$ cat src/rtl/temporal_pkg.sv
// temporal_pkg: shared channel state and output mode types for the temporal LTE array
package temporal_pkg;
  typedef enum logic [1:0] {IDLE, FIRE, BLOCKED, DONE} ch_state_t;
  typedef enum logic {PULSE, LEVEL} out_mode_t;
endpackage

$ cat src/rtl/lte_channel.sv
// lte_channel: one a<=b race channel with first-edge detection and a saturating pulse counter
module lte_channel
  import temporal_pkg::*;
#(
  parameter int PULSE_WIDTH = 8
) (
  input  logic aclk,
  input  logic grst,
  input  logic clr,
  input  logic level,
  input  logic a,
  input  logic b,
  output logic q
);
  localparam int PCW = $clog2(PULSE_WIDTH + 1);
  localparam logic [PCW-1:0] PMAX = PCW'(PULSE_WIDTH);
  ch_state_t state_q, state_d;
  logic [PCW-1:0] pcnt_q, pcnt_d;
  logic a_prev_q, a_prev_d, b_prev_q, b_prev_d;
  logic arr_a, arr_b;
  always_comb begin
    arr_a = a & ~a_prev_q;
    arr_b = b & ~b_prev_q;
    a_prev_d = clr ? 1'b0 : a;
    b_prev_d = clr ? 1'b0 : b;
    state_d = state_q;
    pcnt_d = pcnt_q;
    case (state_q)
      IDLE: state_d = arr_a ? FIRE : arr_b ? BLOCKED : IDLE;
      FIRE: begin
        pcnt_d = (pcnt_q == PMAX) ? pcnt_q : pcnt_q + 1'b1;
        state_d = (!level && pcnt_q == PMAX - 1'b1) ? DONE : FIRE;
      end
      default: state_d = state_q;
    endcase
    // boundary clear wins over any arrival sampled in the same cycle
    if (clr) begin
      state_d = IDLE;
      pcnt_d = '0;
    end
  end
  always_ff @(posedge aclk) begin
    if (grst) begin
      state_q <= IDLE;
      pcnt_q <= '0;
      a_prev_q <= 1'b0;
      b_prev_q <= 1'b0;
    end else begin
      state_q <= state_d;
      pcnt_q <= pcnt_d;
      a_prev_q <= a_prev_d;
      b_prev_q <= b_prev_d;
    end
  end
  assign q = state_q == FIRE;
endmodule

$ cat src/rtl/temporal_lte_array.sv
// temporal_lte_array: gamma-cycle timebase and mode latch driving NUM_CH independent LTE channels
module temporal_lte_array
  import temporal_pkg::*;
#(
  parameter int NUM_CH = 8,
  parameter int GAMMA_CYCLE_WIDTH = 16,
  parameter int PULSE_WIDTH = 8
) (
  input  logic              aclk,
  input  logic              grst,
  input  logic              gamma_sync,
  input  logic              mode,
  input  logic [NUM_CH-1:0] a,
  input  logic [NUM_CH-1:0] b,
  output logic [NUM_CH-1:0] q,
  output logic              gamma_start
);
  localparam int GW = $clog2(GAMMA_CYCLE_WIDTH);
  localparam logic [GW-1:0] GLAST = GW'(GAMMA_CYCLE_WIDTH - 1);
  logic [GW-1:0] gcnt_q, gcnt_d;
  out_mode_t mode_q, mode_d;
  logic gend;
  always_comb begin
    gend = gamma_sync | (gcnt_q == GLAST);
    gcnt_d = gend ? '0 : gcnt_q + 1'b1;
    mode_d = (gcnt_q == '0) ? out_mode_t'(mode) : mode_q;
    gamma_start = gcnt_q == '0;
  end
  always_ff @(posedge aclk) begin
    if (grst) begin
      gcnt_q <= '0;
      mode_q <= PULSE;
    end else begin
      gcnt_q <= gcnt_d;
      mode_q <= mode_d;
    end
  end
  for (genvar i = 0; i < NUM_CH; i++) begin : g_ch
    lte_channel #(.PULSE_WIDTH(PULSE_WIDTH)) u_ch (
      .aclk (aclk),
      .grst (grst),
      .clr  (gend),
      .level(mode_q == LEVEL),
      .a    (a[i]),
      .b    (b[i]),
      .q    (q[i])
    );
  end
endmodule

$ cat config.mk
export PLATFORM = ihp-sg13g2
export DESIGN_NAME = temporal_lte_array
export DESIGN_NICKNAME = d
export VERILOG_FILES = /design/src/rtl/temporal_pkg.sv /design/src/rtl/lte_channel.sv /design/src/rtl/temporal_lte_array.sv
export SDC_FILE = /design/constraint.sdc
export NUM_CORES = 1
export LEC_CHECK = 0
export BUFFER_PORTS_ARGS = -buffer_cell sg13g2_buf_2
export CORE_MARGIN = 20
export CORE_UTILIZATION = 34
export CTS_BUF_LIST = sg13g2_buf_4 sg13g2_buf_8
export CTS_CLUSTER_DIAMETER = 200
export DETAILED_ROUTE_END_ITERATION = 10
export PLACE_DENSITY_LB_ADDON = 0.12
export RECOVER_POWER = 25
export SKIP_CTS_REPAIR_TIMING = 1
export SYNTH_ARGS = -nofsm -noshare
export SYNTH_HDL_FRONTEND = slang
export SYNTH_SLANG_ARGS = --single-unit
$ cat constraint.sdc
create_clock -name aclk -period 1.98 [get_ports aclk]
set_input_delay 0.099 -clock aclk [delete_from_list [all_inputs] [get_ports aclk]]
set_output_delay 0.099 -clock aclk [all_outputs]
set_load 0.02 [all_outputs]
; ---- Word-level counts from Yosys, hierarchy flattened
; Index checks and enable logic that the tools add are counted.
; Widths: inputs -> output; s select.
[classes]
add_sub_neg = 9
n_eq_ne = 25
n_mux = 32
bitwise_logic = 41
n_reduce_logical = 35
[ops]
columns = cell, count
row1 = $mux 2, 24
row2 = $add 4x1->4 const B, 9
row3 = $eq 4x4->1 const B, 9
row4 = $eq 4x3->1 const B, 8
row5 = $pmux 2 s2, 8
row6 = $not 1->1, 24
row7 = $and 1x1->1, 16
row8 = $eq 2x1->1 const B, 8
row9 = $logic_not 2->1, 8
row10 = $reduce_and 2->1, 8
row11 = $reduce_bool 2->1, 8
row12 = $logic_and 1x1->1, 8
row13 = $logic_not 4->1, 1
row14 = $reduce_or 2->1, 1
row15 = $logic_not 1->1, 1
row16 = $or 1x1->1, 1
[totals]
regBits = 69

; ---- Longest topological paths before layout
; Gate-level depths: netlist of the first run.
[depth]
depth_word = 5
ltp_mapped = 6

; ---- Modules after synthesis
; Synthesis of the first run repeated with hierarchy kept, for this count alone.
[unflattened]
hier_cells = 334
area_unflattened_um2 = 5791.6
[modules_own_cells]
columns = mod, n_inst, cells_per_inst, area_per_inst_um2
row1 = lte_channel, 8, 39, 671.3
row2 = temporal_lte_array, 1, 22, 420.9

; ---- Worst setup path after synthesis of the first run
; Ideal clock, no wire load.
[synth_timing]
path_type = register to register
start = register gcnt_q[0]
end = register mode_q
arrival_ns = 0.821
t_required_ns = 1.857
path_slack_ns = 1.036
path_stages_with_launch = 4
synth_period_minus_slack_ns = 0.944
path_cell_list = dfrbpq_1 nor4_1 nand2b_1 a21oi_1
[synth_between]
elab_chain_cells = 1
[synth_lines]
columns = item, line
row1 = "start, declared", temporal_lte_array.sv:20  ; logic [GW-1:0] gcnt_q, gcnt_d;
row2 = "start signal, assigned", temporal_lte_array.sv:34  ; gcnt_q <= gcnt_d;
row3 = $logic_not 4->1, --
row4 = via gamma_start, temporal_lte_array.sv:16  ; output logic gamma_start
row5 = "end signal, assigned", temporal_lte_array.sv:35  ; mode_q <= mode_d;
row6 = "end, declared", temporal_lte_array.sv:21  ; out_mode_t mode_q, mode_d;
; The timed path passes the listed nets, and every way through them passes these cells.
; A chain may end at the register's enable or synchronous reset.

; ---- Final worst setup path of the first run
[layout_timing]
start = register gcnt_q[0]
end = register mode_q
[layout_between]
elab_chain_cells = 1
[layout_lines]
columns = item, line
row1 = $logic_not 4->1, temporal_lte_array.sv:26  ; mode_d = (gcnt_q == '0) ? out_mode_t'(mode) : mode_q;
; Every way passes these cells.

==> key figures, run 1 <==
Timing
  – Post-Route Setup TNS: 0 ps
  – Rel. slew slack: 86.95%
  – Fmax: ~0.81 GHz
  – Final setup viols: 0
  – Fin Clk Skew: around 2.6 ps
  – Max-fanout violation count: 1
  – Hold Slack: ~290 ps
  – Worst Tran Pin Value: between 300 and 400 ps
  – Crit path time final: around 1200 ps
  – Final worst slack: around 750 ps
  – RSZ-0062 raised after global routing: no
  – Fin. Hold Viols: 0
  – Final worst-path cycle share: between 60% and 70%
  – Max Slew Vio Count: 0

Power
  – Power per cell area: between 400 and 500 mW/mm²
  – Comb pwr share: 4.5%
  – Leakage: between 0.5 and 0.6 µW
  – Clk network pwr share: 32.9%
  – Power Internal: 2619 µW
  – Switch share: between 10% and 20%
  – Reg power frac: 62.6%
  – Total power: a little over 3000 µW
  – Switch Pwr: between 400 and 500 µW
  – Max VDD drop: between 1500 and 2000 µV

Synth
  – Yosys cell types: 25
  – Most frequent cell after synthesis: dfrbpq_1
  – Yosys top cell by area: dfrbpq_1
  – Commonest cells post-synth: dfrbpq_1, nor2_1, a21oi_1, xor2_1, and2_1
  – Post-Syn Area: 0.005792 mm²
  – Compound-Gate Fraction of Synth Area: 5.764%
  – Register area share after synthesis: about three fifths
  – Post-synthesis average cell area: ~18 µm²
  – Synthesized flop and latch total: 69
  – Post-synth top flop: dfrbpq_1
  – Synth area leaders: dfrbpq_1, xor2_1, nor2_1
  – Mux contribution to synthesized area: less than 1%
  – Yosys warns: 1
  – Synth Instances: around 320
  – Top cell type's share of synthesized area: about three fifths
  – Post-synthesis simple-gate area fraction: between 20% and 30%
  – XOR/XNOR Fraction of Synth Area: roughly 6.5%
  – Largest family of logic cells by synthesized area: simple AND/OR/NAND/NOR gates

Critical path
  – Worst path required time: ~2200 ps
  – WP data arrival: approximately 1500 ps
  – Reg-to-Reg Start: gcnt_q[0]
  – Worst r2r path cells: 4
  – Critical-path maximum fanout: 5
  – R2r setup slk: 750 ps
  – WS Path Type: flip-flop to flip-flop
  – CP Capture Type: flip-flop
  – CP startpoint kind: flip-flop
  – Setup crit start: gcnt_q[0]
  – Worst flop-to-flop path endpoint: mode_q
  – End of the critical path: mode_q

Global route
  – Total GRT Usage: around 4.1%
  – Global-route wire length before repair: 13.31 mm
  – Initial antenna violation count: 0
  – Vias in the first global route: between 2000 and 2500
  – Grt ovf: 0
  – Largest net degree at the start of global routing: 17

Floorplan
  – Core Region: between 0.015 and 0.02 mm²
  – Number of cell rows: 33
  – Die area: roughly 0.029 mm²
  – Die X: 170.5 µm
  – I/O pin total: 29
  – Die Height: about 170 µm
  – Initial Util: between 30 and 40%
  – Tapcell count: 0

Clocking
  – Clock sinks: 69
  – Root Buffer: buf_4
  – Reg clk slew, reported paths: 30 ps
  – H-tree Lvls: 4
  – Worst-skew pair later-pin latency: around 330 ps
  – CTS tree: done
  – Clk buf depth: 2
  – CTS Buf Count: 17

Layout
  – Register area: between 0.003 and 0.004 mm²
  – Diode count: 0
  – Filler Cell Count: 1001
  – Synth-to-layout area growth: 22.84%
  – Share of cells above drive strength 1: between 10% and 20%
  – Net count reported at finish: 462
  – Multi-input gate area: 0.002096 mm²

Routing
  – DRT Pass-1 Iters: 4
  – Vias per Instance: roughly 4.8
  – Routed via count: between 2000 and 2500
  – Wl on Metal2: ~4.5 mm
  – DR WL Metal3: about 3.5 mm
  – Metal4 wire len: 29 µm
  – Routed WL: about 8 mm
  – Wire per inst: 17.83 µm
  – Final antenna-violating net count: 0
  – DRC: 0
  – DR iter-0 viols: 83

Status
  – Failing checks: fanout limit
  – Status: finished with violations

Placement
  – Place WS: 823.8 ps
  – RePlAce Congestion: 0.4840
  – Detailed Place HPWL: just under 6 mm
  – I/O Buffers: 28

Hold path
  – Worst hold-check path type: primary input to flip-flop

Job
  – Max-Cap Viols: 0
-- layout by cell type (no fill, tap or decap), drive strengths merged, types with 2 or more instances in the layout --
master / n
a221oi: 3
nand3: 10
nand2: 19
nand2b: 17
dfrbpq: 69
a21oi: 24
o21ai: 8
nor2b: 22
and2: 20
mux2: 2
tiehi: 69
nand4: 9
buf: 55
xnor2: 2
nor2: 40
dlygate4sd3: 19
nor3: 15
xor2: 24
inv: 20
-- metal layers --
layer   track usage, %  part of all wire (%)
Metal3           6.789                    44
Metal5               0                     0
Metal4               0                  0.36
Metal2           10.02                    55
-- worst min path at each step --
stage	start	end	slack, ps	depth (start not counted)
final	a[1]	g_ch[1].u_ch.a_prev_q	290	3
after global routing	a[4]	g_ch[4].u_ch.a_prev_q	270	3
after CTS	grst	mode_q	-140	2
after detailed placement	grst	mode_q	220	2
after global placement	grst	mode_q	220	2
after floorplan	grst	mode_q	150	1
-- registers in the layout, indices dropped and copies added, names as in the netlist --
register	flops
g_ch.u_ch.state_q	16
mode_q	1
g_ch.u_ch.pcnt_q	32
g_ch.u_ch.a_prev_q	8
gcnt_q	4
g_ch.u_ch.b_prev_q	8
-- worst max-delay path, cell delays in order (launching register included) --
cell and delay (ps):
dfrbpq_1 210, nor4_1 320, nand2b_1 150, a21oi_1 60
dlygate4sd3_1 370
-- power groups by stage --
stage	clock network, µW	logic, µW	registers [µW]
floorplan	0	97.7	1950
global placement	0	118	1960
detailed placement	0	119	1960
CTS	1050	120	1940
global route	1120	159	1940
finish	1020	139	1940
-- layout make-up --
cell class,count,area share (%)
clock buffers,17,5.509
flip-flops and latches,69,47.51
tie cells,69,7.039
inverters,9,0.6886
clock inverters,11,0.8416
multi-input cells,219,29.46
repair buffers,57,8.952
-- metrics by stage --
stage / std cells / cell area (µm²) / utilization, %
6_report: 451 / 7114 / 43.84
5_1_grt: 451 / 7114 / 43.84
4_1_cts: 432 / 6819 / 42.02
3_5_place_dp: 404 / 6367 / 39.24
3_3_place_gp: 404 / 6367 / 39.24
2_1_floorplan: 383 / 6285 / -
-- cell families after synthesis --
family,Yosys count
other cells,1
buf+inv,26
simple gates,156
mux,2
compound gates,35
flops,69
xor+xnor,26
(Power assumes the default switching activity.)
==> run 2, diff against run 1 <==
clock period = 1.1 ns   (was 1.98 ns; I/O delays follow)
==> key figures, run 2 (synthesis results as in run 1) <==
Routing
  – Routed WL: 8.244 mm (+2.5%)
  – DRT Pass-1 Iters: 4 (unchanged)
  – DRC: 0 (unchanged)
  – Metal4 wire len: 29 µm (unchanged)
  – DR iter-0 viols: 61 (-27%)
  – Vias per Instance: 4.907 (+1.2%)
  – Final antenna-violating net count: 0 (unchanged)
  – Routed via count: 2228 (+1.9%)
  – Wire per inst: 18.16 µm (+1.9%)
  – Wl on Metal2: 4.705 mm (+5.4%)
  – DR WL Metal3: 3.509 mm (-1.1%)

Timing
  – Crit path time final: 1011 ps
  – Fin Clk Skew: 3.865 ps (+1.253 ps)
  – Rel. slew slack: 90.88% (+3.9 points)
  – Final worst-path cycle share: a little over 90%
  – Worst Tran Pin Value: 228.7 ps (-98.46 ps)
  – Max Slew Vio Count: 0 (unchanged)
  – Hold Slack: 208.4 ps (-82.77 ps)
  – Max-fanout violation count: 1 (unchanged)
  – Fin. Hold Viols: 0 (unchanged)
  – Final setup viols: 0 (unchanged)
  – Fmax: approximately 0.99 GHz

Clocking
  – Reg clk slew, reported paths: 30 ps (about the same)
  – CTS Buf Count: 17 (unchanged)
  – Worst-skew pair later-pin latency: 330 ps (about the same)
  – Clock sinks: 69 (unchanged)
  – CTS tree: done
  – Root Buffer: buf_4
  – Clk buf depth: 2 (unchanged)
  – H-tree Lvls: 4 (unchanged)

Layout
  – Diode count: 0 (unchanged)
  – Max reg flops: 32 (unchanged)
  – Biggest register: g_ch.u_ch.pcnt_q
  – Commonest cells after routing, fill and taps aside: dfrbpq_1, tiehi, nor2_1
  – Share of cells above drive strength 1: 13.66% (+2.8 points)
  – Net count reported at finish: 465 (+0.65%)
  – Synth-to-layout area growth: 24.59%
  – Top Registers: g_ch.u_ch.pcnt_q x32, g_ch.u_ch.state_q x16
  – Filler Cell Count: 1007 (+0.60%)
  – Final Non-Filler Cells: 454 (+0.67%)

Critical path
  – Worst path required time: 1040 ps (-1160 ps)
  – Reg-to-Reg Start: gcnt_q[0]
  – WS Path Type: flip-flop to output port
  – Setup crit start: gcnt_q[0]
  – Critical-path maximum fanout: 5 (unchanged)
  – CP startpoint kind: flip-flop
  – Worst r2r path cells: 6 (+2)
  – CP Capture Type: output port
  – WP data arrival: 960 ps (-490 ps)

Power
  – Leakage: 0.5916 µW (-1.2%)
  – Power per cell area: 774.8 mW/mm² (+78%)
  – Max VDD drop: 6614 µV (+240%)

Status
  – Failing checks: fanout limit
  – Status: finished with violations

Hold path
  – Hold Crit Depth: 3 (unchanged)
  – Worst hold-check path type: primary input to flip-flop
  – Worst Min Path Start: grst

Global route
  – Global-route wire length before repair: 13.46 mm (+1.1%)
  – Initial antenna violation count: 0 (unchanged)
  – Largest net degree at the start of global routing: 17 (unchanged)
  – Vias in the first global route: 2364 (+3.8%)
  – Grt ovf: 0 (unchanged)
  – Total GRT Usage: 4.136% (+0.024 points)

Floorplan
  – Core Region: 0.01623 mm² (unchanged)
  – Die area: 0.02908 mm² (unchanged)
  – Tapcell count: 0 (unchanged)
  – Number of cell rows: 33 (unchanged)
  – Die X: 170.5 µm (unchanged)
  – Die Height: 170.5 µm (unchanged)
  – I/O pin total: 29 (unchanged)
  – Initial Util: 35.69% (unchanged)

Placement
  – I/O Buffers: 28 (unchanged)
  – Number of placed cells counting well taps: 407 (+0.74%)
  – RePlAce Congestion: 0.4825 (-0.31%)
  – Detailed Place HPWL: 5.893 mm (+1.6%)

Job
  – Max-Cap Viols: 0 (unchanged)
-- run 2: cell types whose count changed in the layout (fill, tap and decap cells not counted) --
| cell | previous run | this run |
|---|---|---|
| buf_1 | 10 | 5 |
| buf_2 | 28 | 32 |
| buf_4 | 1 | 3 |
| buf_8 | 16 | 18 |
| nor2b_1 | 18 | 14 |
| nor2b_2 | 4 | 8 |
| nor4_1 | 1 | 0 |
| nor4_2 | 0 | 1 |
-- run 2: worst paths after layout --
path         slack (ps)                       to
max reg2reg         110   g_ch[6].u_ch.pcnt_q[0]
min reg2reg         310  g_ch[6].u_ch.state_q[0]
max                  90              gamma_start
min                 210                   mode_q
-- run 2: report_power, final --
part           switching, µW  internal (µW)
Combinational            130            137
Clock                    705           1120
Sequential              29.5           3460
-- run 2: area by class of cell --
class | instances | area (µm²) | share of cell area (%)
Sequential cell | 69 | 3380 | 46.84
Clock buffer | 17 | 391.9 | 5.431
Timing Repair Buffer | 60 | 713.1 | 9.882
Inverter | 9 | 48.99 | 0.6789
Tie cell | 69 | 500.8 | 6.940
Clock inverter | 11 | 59.88 | 0.8298
Multi-Input combinational cell | 219 | 2121 | 29.39
-- run 2: stage by stage --
stage | setup slack (ps) | setup TNS, ps | total power (µW) | utilization [%] | cell area (µm²)
floorplan | 156.2 | 0 | 3692 | - | 6285
global placement | 175.8 | 0 | 3755 | 39.71 | 6443
detailed placement | 134.8 | 0 | 3755 | 39.71 | 6443
CTS | -77.08 | -77.08 | 5616 | 42.49 | 6895
global route | -10.11 | -10.11 | 5799 | 44.47 | 7216
finish | 88.89 | 0 | 5591 | 44.47 | 7216
-- run 2: per-layer routing --
| metal | share of wire [%] | GRT usage [%] |
|---|---|---|
| Metal4 | 0.35 | 0 |
| Metal3 | 43 | 6.862 |
| Metal5 | 0 | 0 |
| Metal2 | 57 | 10.03 |
-- run 2: worst max-delay path, stage by stage, from the launching register on --
cell      delay [ps]
dfrbpq_1         220
nor4_2           250
buf_2            160
==> run 3, diff against run 2 <==
ABC_AREA = 1   (was default)
==> key figures, run 3 <==
Status
  – Status: finished with violations
  – Failing checks: fanout limit

Synth
  – Yosys cell types: 22 (-12%)
  – Post-synthesis average cell area: 15.94 µm² (-13%)
  – Yosys top cell by area: dfrbpq_1
  – Register area share after synthesis: 57.16% (-1.2 points)
  – Synth Instances: 371 (+18%)
  – Post-synth top flop: dfrbpq_1
  – Top cell type's share of synthesized area: 57.16% (-1.2 points)
  – Synthesized flop and latch total: 69 (unchanged)
  – Commonest cells post-synth: dfrbpq_1, inv_1, nor2_1, nand2_1
  – Yosys warns: 1 (unchanged)
  – Post-Syn Area: 0.005913 mm² (+2.1%)
  – Most frequent cell after synthesis: dfrbpq_1
  – Synth area leaders: dfrbpq_1, nor2_1, nor2b_1

Clocking
  – H-tree Lvls: 4 (unchanged)
  – Reg clk slew, reported paths: 30 ps (about the same)
  – CTS Buf Count: 17 (unchanged)
  – Clock sinks: 69 (unchanged)
  – Worst-skew pair later-pin latency: 330 ps (about the same)
  – CTS tree: done
  – Clk buf depth: 2 (unchanged)
  – Root Buffer: buf_4

Global route
  – Global-route wire length before repair: 13.62 mm (+1.1%)
  – Initial antenna violation count: 0 (unchanged)
  – Largest net degree at the start of global routing: 17 (unchanged)
  – Vias in the first global route: 2402 (+1.6%)
  – Total GRT Usage: 4.118% (-0.018 points)
  – Grt ovf: 0 (unchanged)

Power
  – Total power: 5580 µW (-0.19%)
  – Leakage: 0.6255 µW (+5.7%)
  – Max VDD drop: 9082 µV (+37%)
  – Power per cell area: 764.5 mW/mm² (-1.3%)

Floorplan
  – Initial Util: 34.98% (-0.71 points)
  – Tapcell count: 0 (unchanged)
  – Die area: 0.02954 mm² (+1.6%)
  – Die Height: 171.9 µm (+0.80%)
  – Number of cell rows: 34 (+3.0%)
  – Die X: 171.9 µm (+0.80%)
  – Core Region: 0.01690 mm² (+4.2%)
  – I/O pin total: 29 (unchanged)

Hold path
  – Hold Crit Depth: 3 (unchanged)
  – Worst hold-check path type: primary input to flip-flop
  – Worst Min Path Start: grst

Layout
  – Top Registers: g_ch.u_ch.pcnt_q x32, g_ch.u_ch.state_q x16
  – Diode count: 0 (unchanged)
  – Share of cells above drive strength 1: 9.823% (-3.8 points)
  – Max reg flops: 32 (unchanged)
  – Commonest cells after routing, fill and taps aside: dfrbpq_1, tiehi, inv_1
  – Biggest register: g_ch.u_ch.pcnt_q
  – Final Non-Filler Cells: 509 (+12%)
  – Filler Cell Count: 1065 (+5.8%)
  – Final core occ: 43.18% (-1.3 points)
  – Synth-to-layout area growth: 23.44%
  – Net count reported at finish: 520 (+12%)

Placement
  – Number of placed cells counting well taps: 462 (+14%)
  – I/O Buffers: 28 (unchanged)
  – Detailed Place HPWL: 6.074 mm (+3.1%)
  – Place WS: 149.6 ps (+14.78 ps)
  – RePlAce Congestion: 0.4759 (-1.4%)

Critical path
  – WS Path Type: flip-flop to flip-flop
  – WP data arrival: 1170 ps (+210 ps)
  – Worst path required time: 1310 ps (+270 ps)
  – Setup crit start: gcnt_q[0]
  – Worst r2r path cells: 7 (+1)
  – CP startpoint kind: flip-flop
  – Reg-to-Reg Start: gcnt_q[0]
  – CP Capture Type: flip-flop
  – Critical-path maximum fanout: 8 (+3)

Routing
  – Routed via count: 2432 (+9.2%)
  – Final antenna-violating net count: 0 (unchanged)
  – DRC: 0 (unchanged)
  – Wl on Metal2: 4.579 mm (-2.7%)
  – Metal4 wire len: 91 µm (+210%)
  – Vias per Instance: 4.778 (-2.6%)
  – DR WL Metal3: 3.659 mm (+4.3%)
  – Routed WL: 8.329 mm (+1.0%)
  – DR iter-0 viols: 107 (+75%)
  – DRT Pass-1 Iters: 4 (unchanged)
  – Wire per inst: 16.36 µm (-9.9%)

Timing
  – Worst Tran Pin Value: 185.4 ps (-43.35 ps)
  – Post-Route Setup TNS: 0 ps (unchanged)
  – Fmax: 1.038 GHz (+4.9%)
  – Fin Clk Skew: 3.787 ps (-0.07744 ps)
  – Max-fanout violation count: 1 (unchanged)
  – Fin. Hold Viols: 0 (unchanged)
  – Final setup viols: 0 (unchanged)
  – Crit path time final: 963.5 ps (-47.64 ps)
  – Final worst-path cycle share: 87.59% (-4.3 points)
  – RSZ-0062 raised after global routing: no
  – Final worst slack: 136.5 ps (+47.64 ps)
  – Rel. slew slack: 92.61% (+1.7 points)
  – Max Slew Vio Count: 0 (unchanged)

Job
  – Max-Cap Viols: 0 (unchanged)
-- run 3: cell count changes after synthesis, sizes merged, moves of 8 or more --
cell and change:
and2 -13, inv +43, nand2 +24, nand2b -16, nand3b +8, nand4 -8
nor2 +8, nor2b +11, nor3 +18, xor2 -24
-- run 3: through the flow --
stage	hold slack, ps	area (µm²)
floorplan	113.7	6407
CTS	-160.3	7000
detailed placement	189.5	6548
global placement	183.6	6548
finish	224.4	7299
global route	189.7	7299
-- run 3: cells by family after synthesis --
kind of cell	after synthesis	synth area share [%]
AO/OA/AOI/OAI	33	5.063
buffers and inverters	68	8.254
XOR/XNOR	8	1.964
flip-flops	69	57.16
AND/OR/NAND/NOR	192	27.43
other	1	0.1227
-- run 3: metal layers --
layer	global-route usage, %	vias to the layer above	part of all wire [%]
Metal1	-	1415	-
Metal2	10.24	994	55
Metal3	6.634	23	44
Metal4	0	0	1.1
Metal5	0	-	0
-- run 3: worst paths after layout --
check	to	slack (ps)
hold reg to reg	gcnt_q[0]	270
setup reg to reg	g_ch[6].u_ch.pcnt_q[0]	140
setup / recovery	g_ch[6].u_ch.pcnt_q[0]	140
hold / removal	mode_q	220
-- run 3: cell type report --
class	count	area [µm²]	share of cell area (%)
Inverter	52	286.7	3.927
Clock buffer	17	391.9	5.369
Sequential cell	69	3380	46.31
Tie cell	69	500.8	6.861
Clock inverter	11	59.88	0.8203
Multi-Input combinational cell	233	2034	27.86
Timing Repair Buffer	58	645.9	8.849
-- run 3: worst max-delay path: stages (launching register included) --
cell	delay [ps]
dfrbpq_1	190
nand2_1	80
inv_2	50
nand3_1	90
nand2_2	80
buf_2	130
buf_1	160
nor3_1	70
-- run 3: where the power goes --
part | switching, µW | total (µW) | internal (µW)
combinational | 136 | 268 | 132
sequential | 22.1 | 3490 | 3460
clock | 701 | 1830 | 1120
